File: config.mk
export PLATFORM = ihp-sg13g2
export DESIGN_NAME = stream_rr_arbiter
export DESIGN_NICKNAME = d
export VERILOG_FILES = /design/src/rtl/stream_rr_arbiter.sv
export SDC_FILE = /design/constraint.sdc
export NUM_CORES = 1
export LEC_CHECK = 0
export BUFFER_PORTS_ARGS = -buffer_cell sg13g2_buf_2
export CAP_MARGIN = 10
export CORE_AREA = 18 18 81 84
export DETAILED_ROUTE_END_ITERATION = 8
export DIE_AREA = 0 0 99 102
export GPL_TIMING_DRIVEN = 0
export PLACE_DENSITY = 0.53
export SLEW_MARGIN = 25
export SYNTH_ARGS = -nofsm -noshare
export SYNTH_HDL_FRONTEND = slang
export SYNTH_SLANG_ARGS = --single-unit
File: constraint.sdc
create_clock -name clk -period 1.2 [get_ports clk]
set_input_delay 0.24 -clock clk [delete_from_list [all_inputs] [get_ports clk]]
set_output_delay 0.24 -clock clk [all_outputs]
set_load 0.01 [all_outputs]
File: src/rtl/stream_rr_arbiter.sv
// stream_rr_arbiter: N:1 round-robin packet arbiter for a valid/ready/last stream.
// A grant is taken in IDLE (one bubble cycle) and held until the granted
// requester's last beat is accepted, so packets are never interleaved.
module stream_rr_arbiter #(
    parameter int T_DATA_WIDTH = 8,
    parameter int S_DATA_COUNT = 3,
    parameter int T_ID___WIDTH = (S_DATA_COUNT > 1) ? $clog2(S_DATA_COUNT) : 1
) (
    input  logic                                 clk,
    input  logic                                 rst,
    input  logic [T_DATA_WIDTH*S_DATA_COUNT-1:0] s_data_i,
    input  logic [S_DATA_COUNT-1:0]              s_last_i,
    input  logic [S_DATA_COUNT-1:0]              s_valid_i,
    output logic [S_DATA_COUNT-1:0]              s_ready_o,
    output logic [T_DATA_WIDTH-1:0]              m_data_o,
    output logic [T_ID___WIDTH-1:0]              m_id_o,
    output logic                                 m_last_o,
    output logic                                 m_valid_o,
    input  logic                                 m_ready_i,
    output logic                                 busy_o
);

    typedef enum logic {
        IDLE = 1'b0,
        BUSY = 1'b1
    } state_t;

    state_t                  r_state;
    state_t                  w_stateNext;
    logic [T_ID___WIDTH-1:0] r_grant;
    logic [T_ID___WIDTH-1:0] w_grantNext;
    logic [T_ID___WIDTH-1:0] r_lastGrant;
    logic [T_ID___WIDTH-1:0] w_lastGrantNext;
    logic [T_ID___WIDTH-1:0] w_winner;
    logic                    w_found;
    logic                    w_xfer;
    logic [T_DATA_WIDTH-1:0] w_lane [S_DATA_COUNT];

    // Split the packed requester data bus into one lane per requester.
    always_comb begin
        for (int k = 0; k < S_DATA_COUNT; k++) begin
            w_lane[k] = s_data_i[k*T_DATA_WIDTH +: T_DATA_WIDTH];
        end
    end

    // Cyclic search for the first valid requester after the round-robin pointer;
    // the wrap is an explicit modulo so non-power-of-2 counts (e.g. 3) wrap 2->0.
    always_comb begin
        w_found  = 1'b0;
        w_winner = '0;
        for (int k = 1; k <= S_DATA_COUNT; k++) begin
            int cand;
            cand = (int'(r_lastGrant) + k) % S_DATA_COUNT;
            if (!w_found && s_valid_i[T_ID___WIDTH'(cand)]) begin
                w_found  = 1'b1;
                w_winner = T_ID___WIDTH'(cand);
            end
        end
    end

    assign w_xfer = (r_state == BUSY) && s_valid_i[r_grant] && m_ready_i;

    // Next-state logic: grab a winner in IDLE, release only on an accepted last beat.
    always_comb begin
        w_stateNext     = r_state;
        w_grantNext     = r_grant;
        w_lastGrantNext = r_lastGrant;
        case (r_state)
            IDLE: begin
                if (w_found) begin
                    w_stateNext = BUSY;
                    w_grantNext = w_winner;
                end
            end
            BUSY: begin
                if (w_xfer && s_last_i[r_grant]) begin
                    w_stateNext     = IDLE;
                    w_lastGrantNext = r_grant;
                end
            end
            default: begin
                w_stateNext = IDLE;
            end
        endcase
    end

    // Output mux: everything is zero in IDLE; in BUSY the granted requester drives the stream.
    always_comb begin
        s_ready_o = '0;
        m_data_o  = '0;
        m_id_o    = '0;
        m_last_o  = 1'b0;
        m_valid_o = 1'b0;
        busy_o    = 1'b0;
        if (r_state == BUSY) begin
            m_data_o           = w_lane[r_grant];
            m_id_o             = r_grant;
            m_last_o           = s_last_i[r_grant];
            m_valid_o          = s_valid_i[r_grant];
            busy_o             = 1'b1;
            s_ready_o[r_grant] = m_ready_i;
        end
    end

    // State register; the pointer resets to the top index so requester 0 wins first.
    always_ff @(posedge clk) begin
        if (rst) begin
            r_state     <= IDLE;
            r_grant     <= '0;
            r_lastGrant <= T_ID___WIDTH'(S_DATA_COUNT - 1);
        end else begin
            r_state     <= w_stateNext;
            r_grant     <= w_grantNext;
            r_lastGrant <= w_lastGrantNext;
        end
    end

endmodule
==> Yosys cells after proc, flatten, opt, wreduce, memory -nomap -nowiden <==
Cells that the tools add are included.
{ "word_totals": {"out_inout_bits": 16, "ff_bits": 5, "inputBits": 33, "word_cells": 61} }
{ "classes": {"n_mux": 33, "n_bitwise": 3, "magnitude_cmp": 6, "n_reduce_logical": 10, "div_mod_pow": 3, "add_sub_neg": 3} }
{ "op_table": {"columns": ["op", "n"], "rows": [
  ["$mod A32 B3 Y32 const B", 3],
  ["$mux W8", 3],
  ["$mux W1", 17],
  ["$bmux W8 S2", 1],
  ["$lt A2 B4 Y1 const B", 3],
  ["$bmux W1 S2", 5],
  ["$mux W2", 4],
  ["$add A2 B2 Y3 const B", 2],
  ["$logic_and A1 B1 Y1", 6],
  ["$reduce_and A2 Y1", 2],
  ["$add A2 B1 Y3 const B", 1],
  ["$and A3 B3 Y3", 1],
  ["$ge A3 B3 Y1 const B", 1],
  ["$lt A2 B3 Y1 const B", 1],
  ["$mux W3", 1],
  ["$not A2 Y3", 1],
  ["$demux W1 S2", 1],
  ["$ge A2 B1 Y1 const B", 1],
  ["$logic_not A1 Y1", 2],
  ["$pmux W1 S2", 1],
  ["$not A1 Y1", 1]
]} }

==> Longest topological paths before layout <==
Gate-level depths: netlist of run 1.
{ "logic_depth": {"word_depth": 14, "ltp_mapped": 5, "mapped_depth_nobuf": 4} }

==> Worst setup path after synthesis of run 1 <==
OpenSTA, ideal clock, no wires.
{ "synth_timing": {"kind": "register to register", "startpoint": "reg r_grant[0]", "endpoint": "reg r_lastGrant[1]", "setup_slack_ns": 0.249, "arrival_ns": 0.829, "stages_incl_launch_ff": 6, "setup_ns": 0.122, "required_time_ns": 1.078, "period_less_slack_ns": 0.951, "path_buffers": 1, "cell_sequence": "dfrbpq_1 > buf_8 > mux2_1 > mux2_1 > and4_2 > mux2_1"} }
{ "synth_via": {"elab_chain_cells": 6, "elab_cells_between_ends": 8, "cone_classes": "mux: 4; reduce/logical: 4"} }
{ "synth_lines": {"columns": ["element", "line_no", "source"], "rows": [
  ["start, declared", "30", "logic [T_ID___WIDTH-1:0] r_grant;"],
  ["start signal, assigned", "113", "r_grant <= w_grantNext;"],
  ["$bmux W1 S2", "61", "assign w_xfer = (r_state == BUSY) && s_valid_i[r_grant] && m_ready_i;"],
  ["$mux W1 (not written as such)", "61", null],
  ["$logic_and A1 B1 Y1 (2 in a row)", "61", null],
  ["$logic_and A1 B1 Y1 (*)", "76", "if (w_xfer && s_last_i[r_grant]) begin"],
  ["$reduce_and A2 Y1 (no source line) (*)", null, null],
  ["end signal, assigned", "110", "r_lastGrant <= T_ID___WIDTH'(S_DATA_COUNT - 1);"],
  ["end signal, assigned", "114", "r_lastGrant <= w_lastGrantNext;"],
  ["end, declared", "32", "logic [T_ID___WIDTH-1:0] r_lastGrant;"]
]} }
Mark *: on every way between the ends. The rest lies on a longest branch, timed or not. The select of a mux whose other input is x is not followed.
A chain may end at the register's enable or synchronous reset.

==> Worst setup path in the final report of run 1 <==
{ "layout_timing": {"startpoint": "reg r_grant[0]", "endpoint": "out m_valid_o"} }
{ "layout_via": {"elab_chain_cells": 3} }
{ "layout_lines": {"columns": ["element", "line_no", "source"], "rows": [
  ["$bmux W1 S2", "99", "m_valid_o = s_valid_i[r_grant];"],
  ["$mux W1 (not written as such)", "99", null],
  ["$mux W1", "95", "if (r_state == BUSY) begin"],
  ["end, declared", "18", "output logic m_valid_o,"]
]} }
No other way between the ends. The select of a mux whose other input is x is not followed.

==> results of run 1 <==
state kept, by name, summed over array words and instances (netlist names):
| register | flops |
|---|---|
| r_lastGrant | 2 |
| r_grant | 2 |
| r_state | 1 |
synthesized netlist by cell type:
master    number  area (um2)
a22oi_1        8       86.79
mux2_1        14       254.0
and2_1         3       27.22
or2_1          2       18.14
nand3b_1       1       12.70
nand2b_1       2       18.14
buf_8          1       23.59
and4_2         1       16.33
dfrbpq_1       5       244.9
buf_1          2       14.52
nor2_1        12       87.09
nor2b_1        4       36.29
a21oi_1        4       36.29
tiehi          1       7.258
nand2_1        1       7.258
inv_1          3       16.33
buf_2          1       9.072
nand4_1        1       10.89
o21ai_1        3       27.22
nor3_1         5       45.36
nor2_2         1       10.89
power by group:
part           internal, mW  switching (mW)  total (mW)
registers             0.229         0.00472       0.234
logic                 0.100          0.0708       0.171
clock network        0.0516          0.0460      0.0978
what timing repair did:
action	in CTS	in global routing
hold buffers	0	0
setup buffers	3	5
pin swaps	9	8
hold endpoints to repair	0	0
gates cloned	0	0
resized for setup	9	7
setup endpoints to repair	10	13
area by class of cell:
| type | instances | area (um2) | area share, % |
|---|---|---|---|
| buffer | 2 | 54.43 | 3.326 |
| clock buffer | 3 | 27.22 | 1.663 |
| clock inverter | 1 | 5.443 | 0.3326 |
| inverter | 3 | 16.33 | 0.9978 |
| multi-input combinational | 62 | 694.9 | 42.46 |
| sequential | 5 | 248.6 | 15.19 |
| tie | 5 | 36.29 | 2.217 |
| timing repair buffer | 59 | 553.4 | 33.81 |
metrics by stage:
stage               TNS (ns)  power [mW]  std cells  util [%]  hold WS [ns]
finish                     0      0.5025        140     40.81        0.2601
CTS                  -0.1751      0.5110        138     41.04        0.2573
global route        -0.04890      0.5357        140     40.81        0.2689
global placement           0      0.3863        127     36.79        0.3830
detailed placement   -0.1545      0.3932        131     37.51        0.3615
floorplan                  0      0.3148         79         -        0.2927
final timing paths:
kind | startpoint | endpoint | slack, ns
min | rst | r_grant[1]$_SDFFE_PP0P_ | 0.26
min reg2reg | r_grant[1]$_SDFFE_PP0P_ | r_grant[1]$_SDFFE_PP0P_ | 0.35
max | r_grant[0]$_SDFFE_PP0P_ | m_valid_o | 0.06
max reg2reg | r_grant[0]$_SDFFE_PP0P_ | r_lastGrant[1]$_SDFFE_PP1P_ | 0.10
per-layer routing:
metal	global-route usage, %	up-vias	part of all wire, %
Metal1	-	395	-
Metal2	10.63	300	49
Metal3	7.692	16	50
Metal4	0	0	1.4
Metal5	0	-	0
worst max-delay path, stage by stage (launching register included):
cell      delay, ns
dfrbpq_2       0.22
buf_8          0.10
mux2_1         0.15
mux2_1         0.12
and2_1         0.08
buf_2          0.08
logic make-up after synthesis:
family / Yosys count / synth area share, %
buffers and inverters: 7 / 6.286
AOI/OAI and AO/OA: 15 / 14.88
and+or+nand+nor: 33 / 28.73
DFF: 5 / 24.24
other: 1 / 0.7183
muxes: 14 / 25.14
==> impl_results.md, run 1 <==
- Fmax: 0.8761 GHz
- Final WS setup: 0.05859 ns
- Wl on Metal2: 1.620 mm
- PortBufs: 48
- FILL cells: 267
- Die ar.: 10100 um2
- First-pass GRT wire length: 5.097 mm
- Endpoints failing hold: 0
- Metal3 routed wirelength: 1.651 mm
- Worst R2R Path Depth: 6
- Maximum vdd drop: 0.002288 V
- Maxcap violations: 0
- Largest net degree at the start of global routing: 9
- Syn Area/Cell: 13.47 um2
- Netlist Area Pre-Place: 1011 um2
- Most frequent cells in the layout: buf_2, mux2_1, nor2_1, a22oi_1, buf_1
- Max Buffers Root-to-Sink: 2
- Vias in the first global route: 767
- Reg clk slew, reported paths: 0.04 ns
- Minimum clock period: 1.141 ns
- Hold path cells: 2
- Tapcells: 0
- Layout cell share with drive strength beyond 1: 43.57%
- DRC: 0
- WL per Instance: 23.70 um
- CTS tree: done
- Hold Crit Class: in2reg
- Die X-Extent: 99 um
- WL final: 3.318 mm
- RSZ-0062 raised after global routing: yes
- Metal4 WL: 45 um
- Required time worst endpoint: 0.96 ns
- GPL Wtd Cong: 0.4838
- Vias per inst: 5.079
- IO Count: 49
- Netlist cell types: 21
- Dpl cell area: 1504 um2
- Worst endpoint data arrival time: 0.90 ns
- Synthesis-stage register bit count: 5
- Vias: 711
- Die Span Y: 102 um
- Sequential-to-total area share from yosys stat: 24.24%
- Synthesized instance count: 75
- CP endpoint kind: output port
- Critical path peak fanout: 7
- Htree depth: 1
- N_diodes: 0
- Number of buffers created by CTS: 3
- Least-Margin Pin Slew: 0.1643 ns
- Final slew viol count: 0
- Cell leakage power: 158.0 nW
- Root Driver: buf_2
- CTS Sinks: 5
- Final setup fails: 0
- GR Util All Layers: 4.516%
- Area growth syn-to-layout: 61.94%
- Hpwl dp: 2.763 mm
- Grt ovf: 0
- Final Instance Area: 1637 um2
- DR iter-0 viols: 48
- Max-fanout violation count: 0
- Status: finished, final reports clean
- Initial core utilization: 25.20%
- Final #Nets: 174
- Slew HR: 93.45%
- Place WS: -0.03641 ns
- Core Rows: 17
- Syn. warnings: 1
- Worst setup path category: reg2out
- Drt pass-1 iters: 4
- Post-route ant nets: 0
- Most common cell after layout, fill and taps aside: buf_2
- Startpoint class of the critical path: register
- Worst skew pair latency: 0.15 ns
- PD cells: 307.1 nW/um2
- Tcrit/Tclk final: 95.12%
- Core ar.: 4010 um2
- Initial antenna violation count: 0
- Worst Clk Skew: 0.003282 ns
No activity file was read; power rests on OpenSTA's default activity.
==> inputs of run 2 (changes only) <==
CTS_BUF_LIST = sg13g2_buf_8   (was unset)
==> impl_results.md, run 2 (synthesized netlist as in run 1, its figures left out) <==
- Status: finished, final reports clean
- CTS Sinks: 5
- First-pass GRT wire length: 5.018 mm
- Tapcells: 0
- Net load switching power: 0.1348 mW
- Die ar.: 10100 um2
- Combinational fraction of design power: 26.5%
- Root Driver: buf_8
- Initial core utilization: 25.20%
- Tcrit/Tclk final: 96.26%
- Worst R2R Path Depth: 5
- PortBufs: 48
- Dpl cell area: 1504 um2
- Reg-to-reg endpoint: r_lastGrant[1]$_SDFFE_PP1P_
- Final Instance Area: 1687 um2
- WL final: 3.279 mm
- Post-layout util: 42.08%
- WL per Instance: 23.76 um
- Vias in the first global route: 755
- Reg2reg setup slack: 0.15 ns
- Grt ovf: 0
- Cell leakage power: 156.9 nW
- Cells after DPL: 131
- GR Util All Layers: 4.453%
- Startpoint class of the critical path: register
- Largest regs: r_grant: 2 flops, r_lastGrant: 2 flops, r_state: 1 flops
- GPL Wtd Cong: 0.4838
- Footprint of the multi-input gates: 694.9 um2
- Hold Crit Class: in2reg
- Max-fanout violation count: 0
- Worst Clk Skew: 0.0006008 ns
- Worst endpoint data arrival time: 0.92 ns
- Die Span Y: 102 um
- Largest net degree at the start of global routing: 9
- Slew HR: 93.40%
- Total negative setup slack: 0 ns
- Hpwl dp: 2.763 mm
- Worst skew pair latency: 0.12 ns
- Hold Worst Slack: 0.2925 ns
- Critical path peak fanout: 8
- Metal3 routed wirelength: 1.648 mm
- Place WS: -0.03641 ns
- Drt pass-1 iters: 4
- Portion of total power attributed to the clock network: 37.6%
- Metal4 WL: 35 um
- Crit path from: r_grant[0]$_SDFFE_PP0P_
- Endpoints failing hold: 0
- Fin cells: 138
- Reg2Reg Launch Point: r_grant[0]$_SDFFE_PP0P_
- Minimum clock period: 1.155 ns
- Final slew viol count: 0
- DRC: 0
- IO Count: 49
- Number of buffers created by CTS: 3
- Maxcap violations: 0
- CP endpoint kind: output port
- Worst setup path category: reg2out
- Required time worst endpoint: 0.96 ns
- Int Pwr: 0.5184 mW
- DR iter-0 viols: 35
- Reg clk slew, reported paths: 0.02 ns
- Storage cell area: 248.6 um2
- Critical Path End: m_data_o[3]
- Core ar.: 4010 um2
- FILL cells: 261
- N_diodes: 0
- Most common cell after layout, fill and taps aside: buf_2
- Most frequent cells in the layout: buf_2, mux2_1, nor2_1, a22oi_1
- Final WS setup: 0.04491 ns
- Hold-fix buffers, CTS: 0
- Least-Margin Pin Slew: 0.1654 ns
- Vias per inst: 5.065
- Htree depth: 1
- Fmax: 0.8657 GHz
- Initial antenna violation count: 0
- Layout cell share with drive strength beyond 1: 44.20%
- Final setup fails: 0
- Switching Share: 20.64%
- Die X-Extent: 99 um
- Maximum vdd drop: 0.003810 V
- Sequential share of power: 35.9%
- Wl on Metal2: 1.596 mm
- Area growth syn-to-layout: 66.97%
- Vias: 699
- Core Rows: 17
- Final #Nets: 172
- PD cells: 387.3 nW/um2
- Pwr Total: 0.6534 mW
- CTS tree: done
- Max Buffers Root-to-Sink: 2
- RSZ-0062 raised after global routing: yes
- Post-route ant nets: 0
-- run 2: cell count changes in the layout (fill, tap and decap cells not counted), sizes merged --
cell / delta
buf: -2
-- run 2: per-layer routing --
layer | GRT usage, % | vias up | share of wire [%]
Metal1 | - | 392 | -
Metal2 | 10.53 | 295 | 49
Metal3 | 7.544 | 12 | 50
Metal4 | 0 | 0 | 1.1
Metal5 | 0 | - | 0
-- run 2: worst max-delay path, cell delays in order, from the launching register on --
cell and delay, ns:
dfrbpq_2 0.21, buf_16 0.08, buf_16 0.07, buf_1 0.07, mux2_1 0.15, a22oi_1 0.08
nor2_1 0.05, buf_2 0.08
-- run 2: how the worst min path moves through the flow --
| stage | cells after the start | startpoint | slack, ns | to |
|---|---|---|---|---|
| after floorplan | 1 | rst | 0.29 | r_grant[0]$_SDFFE_PP0P_ |
| after detailed placement | 2 | r_state$_SDFF_PP0_ | 0.36 | r_grant[0]$_SDFFE_PP0P_ |
| after global routing | 2 | rst | 0.31 | r_grant[1]$_SDFFE_PP0P_ |
| after global placement | 2 | r_lastGrant[0]$_SDFFE_PP0P_ | 0.38 | r_grant[1]$_SDFFE_PP0P_ |
| after CTS | 2 | rst | 0.29 | r_grant[1]$_SDFFE_PP0P_ |
| final | 2 | rst | 0.29 | r_grant[1]$_SDFFE_PP0P_ |
-- run 2: repair_timing --
| item | in CTS | in global routing |
|---|---|---|
| endpoints found under the setup margin | 10 | 11 |
| pin swaps | 3 | 7 |
| hold endpoints to repair | 0 | 0 |
| gates resized for setup | 9 | 4 |
| setup buffers | 1 | 3 |
-- run 2: cell type report --
cell class	instances	share of cell area, %
buffer	3	3.548
clock buffer	3	4.194
clock inverter	1	0.3226
inverter	3	0.9677
multi-input combinational	62	41.18
sequential	5	14.73
tie	5	2.151
timing repair buffer	56	32.90
-- run 2: power by group through the flow --
stage	combinational, mW	sequential, mW	clock (mW)
2_1_floorplan	0.0792	0.236	0
4_1_cts	0.177	0.233	0.251
3_3_place_gp	0.150	0.237	0
3_5_place_dp	0.159	0.234	0
6_report	0.173	0.235	0.245
5_1_grt	0.191	0.235	0.262
==> inputs of run 3 (changes only) <==
MAX_ROUTING_LAYER = Metal4   (was unset)
==> impl_results.md, run 3 (synthesized netlist as in run 1, its figures left out) <==
- Largest net degree at the start of global routing: 9
- Hpwl dp: 2.763 mm
- Hold Startpoint: rst
- GPL Wtd Cong: 0.6041
- Required time worst endpoint: 0.96 ns
- Die X-Extent: 99 um
- Least-Margin Pin Slew: 0.1636 ns
- Tcrit/Tclk final: 96.14%
- Worst skew pair latency: 0.12 ns
- Max Buffers Root-to-Sink: 2
- Post-route ant nets: 0
- Final slew viol count: 0
- Total negative setup slack: 0 ns
- DRC: 0
- Worst R2R Path Depth: 5
- Layout cell share with drive strength beyond 1: 44.20%
- Final Instance Area: 1687 um2
- Hold Worst Slack: 0.2969 ns
- CTS tree: done
- Vias per inst: 5.152
- Grt ovf: 0
- Most frequent cells in the layout: buf_2, mux2_1, nor2_1, a22oi_1
- Area growth syn-to-layout: 66.97%
- Sequential share of power: 35.9%
- DR iter-0 viols: 54
- Largest regs: r_grant: 2 flops, r_lastGrant: 2 flops, r_state: 1 flops
- CTS Sinks: 5
- Slew HR: 93.48%
- Minimum clock period: 1.154 ns
- Hold Crit Class: in2reg
- Int Pwr: 0.5184 mW
- Core Rows: 17
- GR Util All Layers: 6.148%
- Fmax: 0.8668 GHz
- Maximum vdd drop: 0.003809 V
- Drt pass-1 iters: 4
- FILL cells: 261
- Htree depth: 1
- Post-layout util: 42.08%
- Portion of total power attributed to the clock network: 37.6%
- Hold Crit Endpoint: r_grant[1]$_SDFFE_PP0P_
- Endpoints failing hold: 0
- Critical path peak fanout: 8
- Final #Nets: 172
- Root Driver: buf_8
- WL per Instance: 23.75 um
- First-pass GRT wire length: 5.018 mm
- CP endpoint kind: output port
- Startpoint class of the critical path: register
- Reg clk slew, reported paths: 0.02 ns
- Most common cell after layout, fill and taps aside: buf_2
- IO Count: 49
- PortBufs: 48
- Dpl cell area: 1504 um2
- Cell leakage power: 156.9 nW
- Vias in the first global route: 761
- Worst endpoint data arrival time: 0.91 ns
- Initial core utilization: 25.20%
- Status: finished, final reports clean
- Tapcells: 0
- Die ar.: 10100 um2
- Vias: 711
- RSZ-0062 raised after global routing: yes
- Reg2reg setup slack: 0.15 ns
- WL final: 3.278 mm
- Fin cells: 138
- Hold path cells: 2
- Die Span Y: 102 um
- Max-fanout violation count: 0
- Number of buffers created by CTS: 3
- Initial antenna violation count: 0
- Reg2Reg Launch Point: r_grant[0]$_SDFFE_PP0P_
- Final setup fails: 0
- Net load switching power: 0.1347 mW
- Hold-fix buffers, CTS: 0
- Switching Share: 20.61%
- Combinational fraction of design power: 26.5%
- Maxcap violations: 0
- N_diodes: 0
- Worst setup path category: reg2out
- Core ar.: 4010 um2
- Worst Clk Skew: 0.0006093 ns
- Reg-to-reg endpoint: r_lastGrant[1]$_SDFFE_PP1P_
- PD cells: 387.1 nW/um2
- Cells after DPL: 131
run 3: cell counts in the layout (fill, tap and decap cells not counted):
Identical to the previous run, type by type.
run 3: metal layers:
metal	track usage [%]	routed length (um)	share of wire, %
Metal3	7.544	1664	51
Metal4	0	57	1.7
Metal5	-	0	0
Metal2	10.53	1555	47
run 3: worst max-delay path, stage by stage, from the launching register on:
cell and delay (ns):
dfrbpq_2 0.21, buf_16 0.08, buf_16 0.07, buf_1 0.07
mux2_1 0.15, a22oi_1 0.08, nor2_1 0.05, buf_2 0.08
run 3: repair_timing:
item / 4_1_cts / 5_1_grt
setup buffers: 1 / 3
endpoints found under the setup margin: 10 / 11
resized for setup: 9 / 4
pin swaps: 3 / 7
endpoints found under the hold margin: 0 / 0
run 3: worst max path at each step:
stage	end	depth (start not counted)	start	slack (ns)
after floorplan	r_lastGrant[1]$_SDFFE_PP1P_	5	r_grant[0]$_SDFFE_PP0P_	0.25
after global placement	m_data_o[5]	6	r_grant[0]$_SDFFE_PP0P_	0.11
after detailed placement	m_data_o[0]	7	r_grant[0]$_SDFFE_PP0P_	-0.04
after CTS	m_data_o[0]	7	r_grant[0]$_SDFFE_PP0P_	-0.008
after global routing	m_data_o[2]	6	r_grant[0]$_SDFFE_PP0P_	-0.03
final	m_data_o[3]	7	r_grant[0]$_SDFFE_PP0P_	0.05
run 3: power by group through the flow:
stage          Clock [mW]  Sequential, mW  Combinational, mW
2_1_floorplan           0           0.236             0.0792
3_3_place_gp            0           0.237              0.150
3_5_place_dp            0           0.234              0.159
4_1_cts             0.251           0.233              0.177
5_1_grt             0.262           0.235              0.191
6_report            0.245           0.235              0.173
run 3: per-stage QoR:
stage / worst slack, ns / total power [mW]
after floorplan: 0.2492 / 0.3148
after global placement: 0.1130 / 0.3863
after global routing: -0.02821 / 0.6879
after detailed placement: -0.03641 / 0.3932
final: 0.04627 / 0.6533
after CTS: -0.008456 / 0.6605
run 3: layout make-up:
cell class                      instances  area [um2]  share of cell area [%]
Inverter                                3       16.33                  0.9677
Tie cell                                5       36.29                   2.151
Clock buffer                            3       70.76                   4.194
Timing Repair Buffer                   56       555.2                   32.90
Sequential cell                         5       248.6                   14.73
Buffer                                  3       59.88                   3.548
Clock inverter                          1       5.443                  0.3226
Multi-Input combinational cell         62       694.9                   41.18
